**config.mk**
```make
export PLATFORM = asap7
export DESIGN_NAME = jtvigil_pcmx
export DESIGN_NICKNAME = d
export VERILOG_FILES = /design/src/rtl/jtvigil_pcmx.sv
export SDC_FILE = /design/constraint.sdc
export NUM_CORES = 1
export LEC_CHECK = 0
export BUFFER_PORTS_ARGS = -buffer_cell BUFx2_ASAP7_75t_R
export CAP_MARGIN = 15
export CORE_MARGIN = 1
export CORE_UTILIZATION = 61
export CORNER = TC
export DETAILED_ROUTE_END_ITERATION = 8
export PLACE_DENSITY = 0.82
export SKIP_LAST_GASP = 1
export SLEW_MARGIN = 25
export SYNTH_ARGS = -nofsm -noshare
export SYNTH_HDL_FRONTEND = slang
export SYNTH_SLANG_ARGS = --single-unit
```
**constraint.sdc**
```tcl
# times in ps, capacitances in fF
create_clock -name clk -period 490 [get_ports clk]
set_input_delay 49 -clock clk [delete_from_list [all_inputs] [get_ports clk]]
set_output_delay 49 -clock clk [all_outputs]
set_load 2 [all_outputs]
```
**src/rtl/jtvigil_pcmx.sv**
```systemverilog
// jtvigil_pcmx: multi-channel 8-bit PCM sample player.
// Each channel walks a ROM byte range (start..end) at the sample rate given
// by cen, or on CPU step edges in manual mode. A single fetch engine serves
// channels in fixed priority (lowest index first) over a shared ROM port.
module jtvigil_pcmx #(
  parameter int CH = 2,
  parameter int AW = 16
) (
  input  logic                    clk,
  input  logic                    rst,
  input  logic                    cen,
  input  logic                    wr,
  input  logic                    rd,
  input  logic [$clog2(CH)+2:0]   addr,
  input  logic [7:0]              din,
  output logic [7:0]              dout,
  output logic                    rom_cs,
  output logic [AW-1:0]           rom_addr,
  input  logic [7:0]              rom_data,
  input  logic                    rom_ok,
  output logic [CH*8-1:0]         snd,
  output logic                    irq
);

  localparam int SW = (CH > 1) ? $clog2(CH) : 1;

  typedef enum logic [1:0] {IDLE, ADDR, WAIT} st_t;

  st_t           st_q;
  logic [SW-1:0] sel_q;
  logic [AW-1:0] rom_addr_q;
  logic          rom_cs_q;
  logic          disc_q;

  logic [AW-1:0] start_q [CH];
  logic [AW-1:0] start_d [CH];
  logic [AW-1:0] end_q   [CH];
  logic [AW-1:0] end_d   [CH];
  logic [AW-1:0] cur_q   [CH];
  logic [AW-1:0] cur_d   [CH];
  logic [7:0]    snd_q   [CH];
  logic [7:0]    snd_d   [CH];
  logic [CH-1:0] busy_q, busy_d, done_q, done_d, pend_q, pend_d;
  logic [CH-1:0] loop_q, loop_d, man_q, man_d, step_q, step_d, stpp_q, stpp_d;
  logic [CH-1:0] dset, wsel;

  logic [2:0]    wreg;
  int            wch;
  logic          fin;
  logic          any_pend;
  logic [SW-1:0] nxt_ch;
  logic          kill;

  assign wreg = addr[2:0];
  assign fin  = (st_q == WAIT) && rom_ok;

  // Decode the CPU channel select and pick the next channel to fetch.
  always_comb begin
    wch      = int'(addr >> 3);
    any_pend = |(pend_q & busy_q);
    nxt_ch   = '0;
    wsel     = '0;
    for (int c = CH - 1; c >= 0; c--) begin
      if (pend_q[c] && busy_q[c]) nxt_ch = SW'(c);
      wsel[c] = wr && (wch == c);
    end
    // A key-off aimed at the channel the engine is (about to be) serving
    // marks the in-flight sample as stale so it is never written to snd.
    kill = wr && (wreg == 3'd6) && !din[0] &&
           (wch == int'((st_q == IDLE) ? nxt_ch : sel_q));
  end

  // Per-channel next state: fetch completion, then CPU writes, then ticks.
  always_comb begin
    dset   = '0;
    busy_d = busy_q;
    pend_d = pend_q;
    loop_d = loop_q;
    man_d  = man_q;
    step_d = step_q;
    stpp_d = step_q;
    for (int c = 0; c < CH; c++) begin
      start_d[c] = start_q[c];
      end_d[c]   = end_q[c];
      cur_d[c]   = cur_q[c];
      snd_d[c]   = snd_q[c];

      if (fin && (int'(sel_q) == c) && !disc_q) begin
        snd_d[c]  = rom_data;
        pend_d[c] = 1'b0;
        if (cur_q[c] == end_q[c]) begin
          if (loop_q[c]) begin
            cur_d[c] = start_q[c];
          end else begin
            busy_d[c] = 1'b0;
            dset[c]   = 1'b1;
          end
        end else begin
          cur_d[c] = cur_q[c] + AW'(1);
        end
      end

      if (wsel[c]) begin
        case (wreg)
          3'd0, 3'd1, 3'd2: begin
            for (int b = 0; b < AW; b++)
              if (b / 8 == int'(wreg)) start_d[c][b] = din[b % 8];
          end
          3'd3, 3'd4, 3'd5: begin
            for (int b = 0; b < AW; b++)
              if (b / 8 == int'(wreg) - 3) end_d[c][b] = din[b % 8];
          end
          3'd6: begin
            loop_d[c] = din[1];
            man_d[c]  = din[2];
            if (din[0]) begin
              busy_d[c] = 1'b1;
              cur_d[c]  = start_q[c];
            end else begin
              busy_d[c] = 1'b0;
              pend_d[c] = 1'b0;
              snd_d[c]  = 8'h00;
            end
          end
          default: step_d[c] = din[0];
        endcase
      end

      if (busy_d[c] && ((!man_q[c] && cen) || (man_q[c] && step_q[c] && !stpp_q[c])))
        pend_d[c] = 1'b1;
    end
    done_d = (done_q & ~{CH{rd}}) | dset;
  end

  // Channel state registers.
  always_ff @(posedge clk or posedge rst) begin
    if (rst) begin
      for (int c = 0; c < CH; c++) begin
        start_q[c] <= '0;
        end_q[c]   <= '0;
        cur_q[c]   <= '0;
        snd_q[c]   <= '0;
      end
      busy_q <= '0;
      done_q <= '0;
      pend_q <= '0;
      loop_q <= '0;
      man_q  <= '0;
      step_q <= '0;
      stpp_q <= '0;
    end else begin
      for (int c = 0; c < CH; c++) begin
        start_q[c] <= start_d[c];
        end_q[c]   <= end_d[c];
        cur_q[c]   <= cur_d[c];
        snd_q[c]   <= snd_d[c];
      end
      busy_q <= busy_d;
      done_q <= done_d;
      pend_q <= pend_d;
      loop_q <= loop_d;
      man_q  <= man_d;
      step_q <= step_d;
      stpp_q <= stpp_d;
    end
  end

  // Fetch engine: present the address, request, then wait for rom_ok.
  always_ff @(posedge clk or posedge rst) begin
    if (rst) begin
      st_q       <= IDLE;
      sel_q      <= '0;
      rom_addr_q <= '0;
      rom_cs_q   <= 1'b0;
      disc_q     <= 1'b0;
    end else begin
      case (st_q)
        IDLE: begin
          if (any_pend) begin
            sel_q      <= nxt_ch;
            rom_addr_q <= cur_q[nxt_ch];
            disc_q     <= kill;
            st_q       <= ADDR;
          end
        end
        ADDR: begin
          rom_cs_q <= 1'b1;
          disc_q   <= disc_q | kill;
          st_q     <= WAIT;
        end
        WAIT: begin
          disc_q <= disc_q | kill;
          if (rom_ok) begin
            rom_cs_q <= 1'b0;
            st_q     <= IDLE;
          end
        end
        default: st_q <= IDLE;
      endcase
    end
  end

  // Status port: busy in the low nibble, done flags in the high nibble.
  always_comb begin
    dout = 8'h00;
    if (rd) begin
      for (int c = 0; c < CH; c++) begin
        dout[c]     = busy_q[c];
        dout[c + 4] = done_q[c];
      end
    end
  end

  for (genvar g = 0; g < CH; g++) begin : g_snd
    assign snd[g*8 +: 8] = snd_q[g];
  end

  assign rom_cs   = rom_cs_q;
  assign rom_addr = rom_addr_q;
  assign irq      = |done_q;

endmodule

```
**asap7_excerpts/config.mk**
```make
# Excerpt of asap7/config.mk
# A value set with ?= is a default, which the design's own settings replace.
export DONT_USE_CELLS          = *x1p*_ASAP7* *xp*_ASAP7*
export DONT_USE_CELLS          += SDF* ICG*
export PLACE_DENSITY ?= 0.60
export MIN_ROUTING_LAYER       ?= M2
export MIN_CLK_ROUTING_LAYER   ?= M4
export MAX_ROUTING_LAYER       ?= M7
```
**asap7_excerpts/tech.lef**
```lef
# Excerpt of asap7/lef/asap7_tech_1x_201209.lef
LAYER M2
  TYPE ROUTING ;
  DIRECTION HORIZONTAL ;
  WIDTH 0.018 ;
  PITCH 0.045 0.036 ;
END M2
LAYER M3
  TYPE ROUTING ;
  DIRECTION VERTICAL ;
  PITCH 0.036 ;
  WIDTH 0.018 ;
END M3
LAYER M4
  TYPE ROUTING ;
  DIRECTION HORIZONTAL ;
  PITCH 0.048 ;
  WIDTH 0.024 ;
END M4
LAYER M5
  TYPE ROUTING ;
  DIRECTION VERTICAL ;
  PITCH 0.048 ;
  WIDTH 0.024 ;
END M5
LAYER M6
  TYPE ROUTING ;
  DIRECTION HORIZONTAL ;
  PITCH 0.064 ;
  WIDTH 0.032 ;
END M6
LAYER M7
  TYPE ROUTING ;
  DIRECTION VERTICAL ;
  PITCH 0.064 ;
  WIDTH 0.032 ;
  TYPE ROUTING ;
  DIRECTION VERTICAL ;
END M7
# Excerpt of asap7/lef/asap7sc7p5t_28_R_1x_220121a.lef
SITE asap7sc7p5t
  CLASS CORE ;
  SIZE 0.054 BY 0.270 ;
END asap7sc7p5t
```
**asap7_excerpts/setRC.tcl**
```tcl
# Excerpt of asap7/setRC.tcl
# Resistance in kohm and capacitance in fF, per um of wire. Final timing uses extracted values instead.
set_layer_rc -layer M2 -resistance 4.62311E-02 -capacitance 1.84542E-01
set_layer_rc -layer M3 -resistance 3.63251E-02 -capacitance 1.53955E-01
set_layer_rc -layer M4 -resistance 2.03083E-02 -capacitance 1.89434E-01
set_layer_rc -layer M5 -resistance 1.93005E-02 -capacitance 1.71593E-01
set_layer_rc -layer M6 -resistance 1.18619E-02 -capacitance 1.76146E-01
set_layer_rc -layer M7 -resistance 1.25311E-02 -capacitance 1.47030E-01
set_wire_rc -signal -resistance 3.23151E-02 -capacitance 1.73323E-01
set_wire_rc -clock -resistance 5.13971E-02 -capacitance 1.44549E-01
```
**asap7_excerpts/cells.lib**
```liberty
/* An excerpt, not the whole library; the values are those that the flow read. It holds, for a
   selection of cell families, the type with the most total area after synthesis. Some cells of the
   worst setup path after synthesis are included. Delay tables are given for some arcs of that path,
   cut to the rows and columns near its slews and loads. Where several tables fit an arc's edges,
   the slowest sets its delay; tables that set no delay on this path are left out. All files have
   the units and conditions of the first. Everything else is left out. */
/* asap7/lib/NLDM/asap7sc7p5t_AO_RVT_TT_nldm_211120.lib.gz */
library (asap7sc7p5t_AO_RVT_TT_nldm_211120) {
  delay_model : table_lookup;
  capacitive_load_unit (1,ff);
  leakage_power_unit : "1pW";
  time_unit : "1ps";
  voltage_unit : "1V";
  nom_temperature : 25;
  nom_voltage : 0.7;
  operating_conditions (PVT_0P7V_25C) {
    process : 1;
    temperature : 25;
    voltage : 0.7;
  }
  lu_table_template (delay_template_7x7_x1) {
    variable_1 : input_net_transition;
    variable_2 : total_output_net_capacitance;
  }
  cell (AO21x1_ASAP7_75t_R) {
    area : 0.08748;
    leakage_power () {
      value : 121.333;
    }
    pin (Y) {
      direction : output;
      function : "(A1 * A2) + (B)";
      max_capacitance : 46.08;
    }
    pin (A1) {
      direction : input;
      capacitance : 0.556025;
      rise_capacitance : 0.556025;
      fall_capacitance : 0.547479;
    }
    pin (A2) {
      direction : input;
      capacitance : 0.57002;
      rise_capacitance : 0.57002;
      fall_capacitance : 0.56961;
    }
    pin (B) {
      direction : input;
      capacitance : 0.570737;
      rise_capacitance : 0.56451;
      fall_capacitance : 0.570737;
    }
  }
  cell (AO221x2_ASAP7_75t_R) {
    area : 0.16038;
    pin (Y) {
      direction : output;
      function : "(A1 * A2) + (B1 * B2) + (C)";
      max_capacitance : 92.16;
      timing () {
        related_pin : "A2";
        timing_sense : positive_unate;
        timing_type : combinational;
        when : "(A1 * !B1 * !B2 * !C)";
        cell_rise (delay_template_7x7_x1) {
          index_1 ("5, 10, 20");
          index_2 ("1.44, 2.88, 5.76");
          values ( \
            "31.2307, 35.4259, 42.3884", \
            "32.4111, 36.6088, 43.5511", \
            "34.6651, 38.8477, 45.8218" \
          );
        }
      }
    }
    pin (A1) {
      direction : input;
      capacitance : 0.47135;
      rise_capacitance : 0.464397;
      fall_capacitance : 0.47135;
    }
    pin (A2) {
      direction : input;
      capacitance : 0.437134;
      rise_capacitance : 0.435145;
      fall_capacitance : 0.437134;
    }
    pin (B1) {
      direction : input;
      capacitance : 0.517559;
      rise_capacitance : 0.51737;
      fall_capacitance : 0.517559;
    }
    pin (B2) {
      direction : input;
      capacitance : 0.484716;
      rise_capacitance : 0.484716;
      fall_capacitance : 0.479205;
    }
    pin (C) {
      direction : input;
      capacitance : 0.481283;
      rise_capacitance : 0.474707;
      fall_capacitance : 0.481283;
    }
  }
}
/* asap7/lib/NLDM/asap7sc7p5t_OA_RVT_TT_nldm_211120.lib.gz */
library (asap7sc7p5t_OA_RVT_TT_nldm_211120) {
  cell (OA21x2_ASAP7_75t_R) {
    area : 0.10206;
    leakage_power () {
      value : 177.822;
    }
    pin (Y) {
      direction : output;
      function : "(A1 * B) + (A2 * B)";
      max_capacitance : 92.16;
    }
    pin (A1) {
      direction : input;
      capacitance : 0.554684;
      rise_capacitance : 0.547145;
      fall_capacitance : 0.554684;
    }
    pin (A2) {
      direction : input;
      capacitance : 0.584891;
      rise_capacitance : 0.583924;
      fall_capacitance : 0.584891;
    }
    pin (B) {
      direction : input;
      capacitance : 0.572654;
      rise_capacitance : 0.572654;
      fall_capacitance : 0.565111;
    }
  }
}
/* asap7/lib/NLDM/asap7sc7p5t_SEQ_RVT_TT_nldm_220123.lib */
library (asap7sc7p5t_SEQ_RVT_TT_nldm_220123) {
  lu_table_template (delay_template_7x7) {
    variable_1 : input_net_transition;
    variable_2 : total_output_net_capacitance;
  }
  cell (DFFASRHQNx1_ASAP7_75t_R) {
    area : 0.37908;
    leakage_power () {
      value : 288.555;
    }
    pin (QN) {
      direction : output;
      function : "IQN";
      max_capacitance : 46.08;
      timing () {
        related_pin : "CLK";
        timing_sense : non_unate;
        timing_type : rising_edge;
        cell_fall (delay_template_7x7) {
          index_1 ("5, 10");
          index_2 ("2.88, 5.76, 11.52");
          values ( \
            "67.2161, 80.6453, 102.26", \
            "68.9454, 82.3745, 103.994" \
          );
        }
      }
    }
    pin (CLK) {
      direction : input;
      capacitance : 0.462899;
      rise_capacitance : 0.462899;
      fall_capacitance : 0.461096;
    }
    pin (D) {
      direction : input;
      capacitance : 0.561679;
      rise_capacitance : 0.561679;
      fall_capacitance : 0.558755;
    }
    pin (RESETN) {
      direction : input;
      capacitance : 0.73979;
      rise_capacitance : 0.73979;
      fall_capacitance : 0.737324;
    }
    pin (SETN) {
      direction : input;
      capacitance : 1.07945;
      rise_capacitance : 1.07724;
      fall_capacitance : 1.07945;
    }
    ff (IQN,IQNN) {
      clear : "!SETN";
      clocked_on : "CLK";
      next_state : "!D";
      preset : "!RESETN";
    }
  }
}
/* asap7/lib/NLDM/asap7sc7p5t_SIMPLE_RVT_TT_nldm_211120.lib.gz */
library (asap7sc7p5t_SIMPLE_RVT_TT_nldm_211120) {
  lu_table_template (delay_template_7x7_x1) {
    variable_1 : input_net_transition;
    variable_2 : total_output_net_capacitance;
  }
  cell (NAND2x1_ASAP7_75t_R) {
    area : 0.08748;
    leakage_power () {
      value : 91.2355;
    }
    pin (Y) {
      direction : output;
      function : "(!A) + (!B)";
      max_capacitance : 46.08;
    }
    pin (A) {
      direction : input;
      capacitance : 0.990183;
      rise_capacitance : 0.990183;
      fall_capacitance : 0.953971;
    }
    pin (B) {
      direction : input;
      capacitance : 0.990331;
      rise_capacitance : 0.988843;
      fall_capacitance : 0.990331;
    }
  }
  cell (NAND2x2_ASAP7_75t_R) {
    area : 0.1458;
    pin (Y) {
      direction : output;
      function : "(!A) + (!B)";
      max_capacitance : 92.16;
      timing () {
        related_pin : "B";
        timing_sense : negative_unate;
        timing_type : combinational;
        cell_rise (delay_template_7x7_x1) {
          index_1 ("10, 20, 40");
          index_2 ("1.44, 2.88, 5.76, 11.52");
          values ( \
            "10.295, 13.3457, 19.2224, 30.8196", \
            "13.4508, 16.9193, 22.8014, 34.3481", \
            "17.9853, 22.6464, 30.0821, 42.0118" \
          );
        }
      }
    }
    pin (A) {
      direction : input;
      capacitance : 1.92205;
      rise_capacitance : 1.92205;
      fall_capacitance : 1.84754;
    }
    pin (B) {
      direction : input;
      capacitance : 2.03952;
      rise_capacitance : 2.03814;
      fall_capacitance : 2.03952;
    }
  }
  cell (OR4x2_ASAP7_75t_R) {
    area : 0.11664;
    pin (Y) {
      direction : output;
      function : "(A) + (B) + (C) + (D)";
      max_capacitance : 92.16;
      timing () {
        related_pin : "B";
        timing_sense : positive_unate;
        timing_type : combinational;
        cell_fall (delay_template_7x7_x1) {
          index_1 ("5, 10");
          index_2 ("1.44, 2.88, 5.76");
          values ( \
            "43.1085, 47.8234, 55.2315", \
            "44.1778, 48.8869, 56.2745" \
          );
        }
      }
    }
    pin (A) {
      direction : input;
      capacitance : 0.594252;
      rise_capacitance : 0.594252;
      fall_capacitance : 0.593237;
    }
    pin (B) {
      direction : input;
      capacitance : 0.551577;
      rise_capacitance : 0.539858;
      fall_capacitance : 0.551577;
    }
    pin (C) {
      direction : input;
      capacitance : 0.548324;
      rise_capacitance : 0.536945;
      fall_capacitance : 0.548324;
    }
    pin (D) {
      direction : input;
      capacitance : 0.565738;
      rise_capacitance : 0.553435;
      fall_capacitance : 0.565738;
    }
  }
  cell (XOR2x2_ASAP7_75t_R) {
    area : 0.16038;
    leakage_power () {
      value : 239.295;
    }
    pin (Y) {
      direction : output;
      function : "(A * !B) + (!A * B)";
      max_capacitance : 92.16;
    }
    pin (A) {
      direction : input;
      capacitance : 0.920837;
      rise_capacitance : 0.839147;
      fall_capacitance : 0.920837;
    }
    pin (B) {
      direction : input;
      capacitance : 0.972031;
      rise_capacitance : 0.972031;
      fall_capacitance : 0.964337;
    }
  }
}
```
# ---- Yosys cells after proc, flatten, opt, wreduce, memory -nomap -nowiden
# Index checks and enable logic that the tools add are counted.
dict set report word_totals {
  regBits 147
  word_cells 173
}
dict set report classes {
  n_addsub 3
  magnitude_cmp 1
  eq_ne 15
  n_mux 62
  bitwise 8
  n_reduce_logical 57
}
# operator count
set ops {}
lappend ops {{$mux 16} 15}
lappend ops {{$logic_not 32->1} 2}
lappend ops {{$mux 8} 8}
lappend ops {{$add 16x1->16 const B} 2}
lappend ops {{$eq 16x16->1} 2}
lappend ops {{$mux 1} 32}
lappend ops {{$reduce_and 3->1} 8}
lappend ops {{$logic_and 1x1->1} 20}
lappend ops {{$reduce_and 2->1} 8}
lappend ops {{$eq 3x3->1 const B} 3}
lappend ops {{$mux 2} 4}
lappend ops {{$reduce_or 7->1} 1}
lappend ops {{$eq 3x2->1 const B} 2}
lappend ops {{$logic_not 1->1} 6}
lappend ops {{$logic_not 3->1} 2}
lappend ops {{$pmux 2 s3} 1}
lappend ops {{$reduce_or 2->1} 3}
lappend ops {{$reduce_or 3->1} 2}
lappend ops {{$and 2x2->2} 2}
lappend ops {{$eq 2x4->1 const A} 1}
lappend ops {{$ne 2x2->1 const B} 2}
lappend ops {{$pmux 1 s2} 2}
lappend ops {{$reduce_bool 2->1} 2}
lappend ops {{$sub 3x2->4 const B} 1}
lappend ops {{13 further kinds} 15}

# ---- Logic depth before layout (Yosys ltp)
dict set report depth {
  depth_word 9
  ltp_mapped 8
  ltp_nobuf 6
}

# ---- Worst setup path after synthesis
# Ideal clock, no wire load.
dict set report synth_path {
  path_kind {reg2reg}
  startpoint {reg cur_q[13] in the netlist's numbering}
  endpoint {reg cur_q[7] in the netlist's numbering}
  setup_ps 20.5
  arrival_time_ps 310.4
  t_required_ps 469.5
  slack_ps 159.1
  stages_incl_launch_ff 8
  path_buffers 1
  path_cell_list {DFFASRHQNx1 > XOR2x2 > OR4x2 > OR2x4 > OR4x1 > NAND2x2 > BUFx6f > AO221x2}
}
dict set report synth_via {
  elab_chain_cells 6
}
# element line_no
set synth_rtl {}
lappend synth_rtl {{from (decl)} 39} ;# logic [AW-1:0] cur_q [CH];
lappend synth_rtl {{from (signal, indexed assignment)} 155} ;# cur_q[c] <= cur_d[c];
lappend synth_rtl {{$eq 16x16->1 *} 91} ;# if (cur_q[c] == end_q[c]) begin
lappend synth_rtl {{$mux 16 *} 91}
lappend synth_rtl {{$mux 16 *} 88} ;# if (fin && (int'(sel_q) == c) && !disc_q) begin
lappend synth_rtl {{$mux 16} 116} ;# if (din[0]) begin
lappend synth_rtl {{$mux 16} 104} ;# case (wreg)
lappend synth_rtl {{$mux 16 *} 103} ;# if (wsel[c]) begin
# Mark *: on every way between the ends. The rest lies on a longest branch, timed or not.
# A chain may end at the register's enable or synchronous reset.

# ---- Worst setup path in the final report
dict set report layout_path {
  startpoint {reg st_q[1]}
  endpoint {reg cur_q[24] in the netlist's numbering}
}
dict set report layout_via {
  elab_chain_cells 8
}
# element line_no
set layout_rtl {}
lappend layout_rtl {{from (decl)} 29} ;# st_t st_q;
lappend layout_rtl {{from (signal assigned)} 171} ;# st_q <= IDLE;
lappend layout_rtl {{from (signal assigned)} 183} ;# st_q <= ADDR;
lappend layout_rtl {{from (signal assigned)} 189} ;# st_q <= WAIT;
lappend layout_rtl {{$eq 2x2->1 *} 55} ;# assign fin = (st_q == WAIT) && rom_ok;
lappend layout_rtl {{$logic_and 1x1->1 *} 55}
lappend layout_rtl {{$logic_and 1x1->1 * (2 in a row)} 88}
lappend layout_rtl {{$mux 16 *} 88}
lappend layout_rtl {{$mux 16} 116}
lappend layout_rtl {{$mux 16} 104}
lappend layout_rtl {{$mux 16 *} 103}
# Marks and branches as above.

# ---- Use of the excerpt's cells after synthesis
# cell_type count area_um2
set synth_cells_by_type {}
lappend synth_cells_by_type {DFFASRHQNx1 147 55.725}
lappend synth_cells_by_type {OA21x2 93 9.492}
lappend synth_cells_by_type {NAND2x1 106 9.273}
lappend synth_cells_by_type {XOR2x2 33 5.293}
lappend synth_cells_by_type {AO21x1 59 5.161}
lappend synth_cells_by_type {OR4x2 4 0.467}
lappend synth_cells_by_type {AO221x2 2 0.321}
lappend synth_cells_by_type {NAND2x2 1 0.146}
lappend synth_cells_by_type {{types not in the excerpt (37)} 392 34.336}
lappend synth_cells_by_type {total 837 120.212}

# ---- Cell delays on the worst setup path before layout
# Ideal clock, no wire load.
dict set report synth_launch {
  path_kind {reg2reg}
  launch_clk_at_ps 0.0
}
# cell_type pins edges input_slew_ps fanout load_cap_fF cell_delay_ps
set synth_path_arcs {}
lappend synth_path_arcs {DFFASRHQNx1 {CLK to QN} {rise to fall} 0.0 5 4.24 71.8}
lappend synth_path_arcs {XOR2x2 {A to Y} {fall to fall} 46.8 1 0.55 36.7}
lappend synth_path_arcs {OR4x2 {B to Y} {fall to fall} 9.7 2 1.51 44.3}
lappend synth_path_arcs {OR2x4 {A to Y} {fall to fall} 17.4 3 1.59 34.2}
lappend synth_path_arcs {OR4x1 {C to Y} {fall to fall} 13.0 3 3.18 49.5}
lappend synth_path_arcs {NAND2x2 {B to Y} {fall to rise} 31.0 5 2.96 20.2}
lappend synth_path_arcs {BUFx6f {A to Y} {rise to rise} 22.6 10 6.03 23.0}
lappend synth_path_arcs {AO221x2 {A2 to Y} {rise to rise} 13.4 1 0.56 30.6}
dict set report synth_path_end {
  arrival_time_ps 310.4
  t_required_ps 469.5
  slack_ps 159.1
}

==> results.txt <==
Outcome - finished clean
Worst-case reg-to-reg path depth - 6
XOR/XNOR Fraction of Synth Area - 4.67%
Seq/Total Area, Yosys - 46.4%
PD cells - 11100 nW/um^2
Setup violators final - 0
RR Startpoint - st_q[1]
Global Route Usage Sum - 12.0%
Vias - 8689
Mapped cell area - 120 sq um
GR Overflow Total - 0
H-tree levels - 4
Die H - 16.0 microns
Total wire length - 2.52 mm
Die width - 16.0 microns
RSZ-0062 raised after global routing - no
CTS root buf - BUFx4
Final min period - 408 ps
Area of the die - 257 sq um
Clk sinks - 147
HP Class - input port to async pin
Starting Density - 62.4%
Antenna viol nets, final - 0
Ports - 68
CP peak stage delay - 98 ps
Worst path top cell family by delay - simple AND/OR/NAND/NOR gates
Ys Warns - 1
Vias/cell - 7.57
Slew @ Worst Pin - 190 ps
Iter 0 DRT Violations - 312
Drt drc - 0
Maxcap violations - 0
Largest family of logic cells by synthesized area - compound AO/OA/AOI/OAI gates
Area share of and/or/nand/nor cells after synthesis - 18.7%
Slew margin rel. - 40.7%
Core footprint - 193 sq um
Port buffer count - 63
Worst path most repeated cell - AND4x1
Slowest cell on crit path - AND4x1
Crit-path max FO - 20
# resized after CTS - 0
Layout-stage area growth over the synthesis result - 13.8%
Post-Syn Area per Cell - 0.144 sq um
Inserted Clock Buffers - 17
Hold_ws - 0.933 ps
CTS tree - done
Num rows - 51
CP cell instances - INVx1 -> AND4x1 -> AND2x2 -> OA211x2 -> AND4x1 -> AO211x2
Final Skew - 5.18 ps
HPWL Detailed - 1.81 mm
CTS Buffer Depth - 2
Post-synth ARST share - 100%
Final slew viol count - 0
Worst r2r dst - cur_q[24]
Critical path type - flip-flop to flip-flop
Pleak - 93.6 nW
Final nets - 1059
Worst Path Required - 554 ps
# diodes - 0
Compound-Gate Fraction of Synth Area - 22.8%
Largest net degree at the start of global routing - 87
Fmax - 2450 MHz
Critical Path Sink - cur_q[24]
Crit path buf inv count - 1
Predominant post-synthesis flop cell - DFFASRHQNx1
Critical Path AT - 472 ps
Final GP Congestion - 0.585
Global-route wire length before repair - 3.98 mm
Vias in the first global route - 7423
Final hold vios - 0
Drt wl/cell - 2.19 microns
Post-synthesis register bit count - 147
Worst-path clk slew - 15 ps
Fraction of layout cells with a size suffix above 1 - 32.2%
Setup TNS - 0 ps
Netlist cell types - 45
Critical path startpoint - st_q[1]
Adder-Cell Fraction of Synth Area - 0%
Crit. End Element - flip-flop
Crit. path cell count - 6
Startpoint types - flip-flop
First-pass DRT Iterations - 6
Mapped Cells - 837
Worst-Skew Late Latency - 84 ps
Reg2reg setup slack - 82 ps
Final period util - 83.3%
Peak supply drop - 3200 uV
power breakdown:
group / leakage (nW) / internal [mW] / switching, mW
clock network: 7.37 / 0.198 / 0.137
registers: 27.1 / 0.496 / 0.122
logic: 59.1 / 0.313 / 0.248
total: 93.6 / 1.01 / 0.507
Yosys cell counts, types with 4 or more instances:
cell | n | share of area (%)
OAI21x1 | 12 | 1.2
OA21x2 | 93 | 7.9
AO22x1 | 4 | 0.44
AO32x1 | 15 | 1.5
OR4x1 | 24 | 2.0
AND4x1 | 7 | 0.59
AO221x1 | 12 | 1.5
NAND2x1 | 106 | 7.7
OR4x2 | 4 | 0.39
DFFASRHQNx1 | 147 | 46
AND2x2 | 33 | 2.4
OR3x1 | 19 | 1.4
AO21x1 | 59 | 4.3
XOR2x2 | 33 | 4.4
OR2x2 | 9 | 0.65
AND3x1 | 21 | 1.5
OA211x2 | 29 | 2.8
BUFx2 | 46 | 2.8
INVx1 | 107 | 3.9
NOR2x1 | 12 | 0.87
sequential cells by signal, indices dropped and copies added (netlist names), 16 cells and up:
signal / cells
start_q: 32
snd: 16
rom_addr: 16
end_q: 32
cur_q: 32
worst min path at each step:
| stage | slack (ps) | depth (start not counted) | endpoint | start |
|---|---|---|---|---|
| finish | 0.9 | 3 | rom_addr[5] | rst |
| global route | 0.3 | 2 | start_q[28] | din[4] |
| CTS | 1 | 2 | start_q[13] | din[5] |
| detailed placement | 54 | 1 | stpp_q[1] | step_q[1] |
| global placement | 53 | 1 | stpp_q[1] | step_q[1] |
| floorplan | 46 | 1 | done_q[0] | rd |
cell usage in the layout, fill, tap and decap left out, drive strengths merged, types with 3 or more instances in the layout:
cell and n:
AND2 33, AND3 21, AND4 8, AND5 3, AO21 60, AO22 5
AO221 14, AO32 15, AO33 3, AOI21 3, BUF 107, DFFASRHQN 147
INV 113, NAND2 107, NOR2 12, OA21 93, OA211 29, OAI21 12
OR2 11, OR3 19, OR4 28, OR5 3, TIEHI 147, TIELO 4
XOR2 33
cell type report:
cell class / instances / area (sq um)
Clock inverter: 6 / 0.496
Inverter: 107 / 4.72
Clock buffer: 26 / 4.69
Fill cell: 949 / 55.8
Tie cell: 151 / 6.60
Timing Repair Buffer: 81 / 6.08
Tap cell: 102 / 2.97
Sequential cell: 147 / 55.7
Multi-Input combinational cell: 528 / 55.5
worst min-delay path, cell delays in order:
cell   delay [ps]
BUFx2          15
BUFx2          20
INVx4          35
stage by stage:
step                      total power, mW  cells  cell area (sq um)  worst slack (ps)  utilization, %
after floorplan                      1.08    986                127              42.8               -
after global placement               1.17   1102                131               101            67.8
after detailed placement             1.18   1102                131              94.1            67.8
after CTS                            1.51   1147                137              91.8            71.0
after global routing                 1.56   1148                137              74.7            71.0
final                                1.51   1148                137              81.7            71.0
cells by family (layout without fill, tap and decap cells):
kind of cell,after synthesis,count (layout)
buffers and inverters,160,220
AO/OA/AOI/OAI,247,247
flip-flops,147,147
AND/OR/NAND/NOR,246,246
other,2,151
XOR/XNOR,35,35
metal layers:
layer	vias up	GRT usage [%]	wire [microns]
M2	4752	31.4	945
M5	0	2.23	30
M1	3099	-	-
M7	-	0	0
M6	0	0	0
M4	34	2.83	357
M3	804	22.6	1180
what timing repair did:
item                                   CTS  global route
endpoints found under the hold margin   44             5
setup buffers                            0             0
hold buffers                            13             1
No activity file was read; power rests on OpenSTA's default activity.
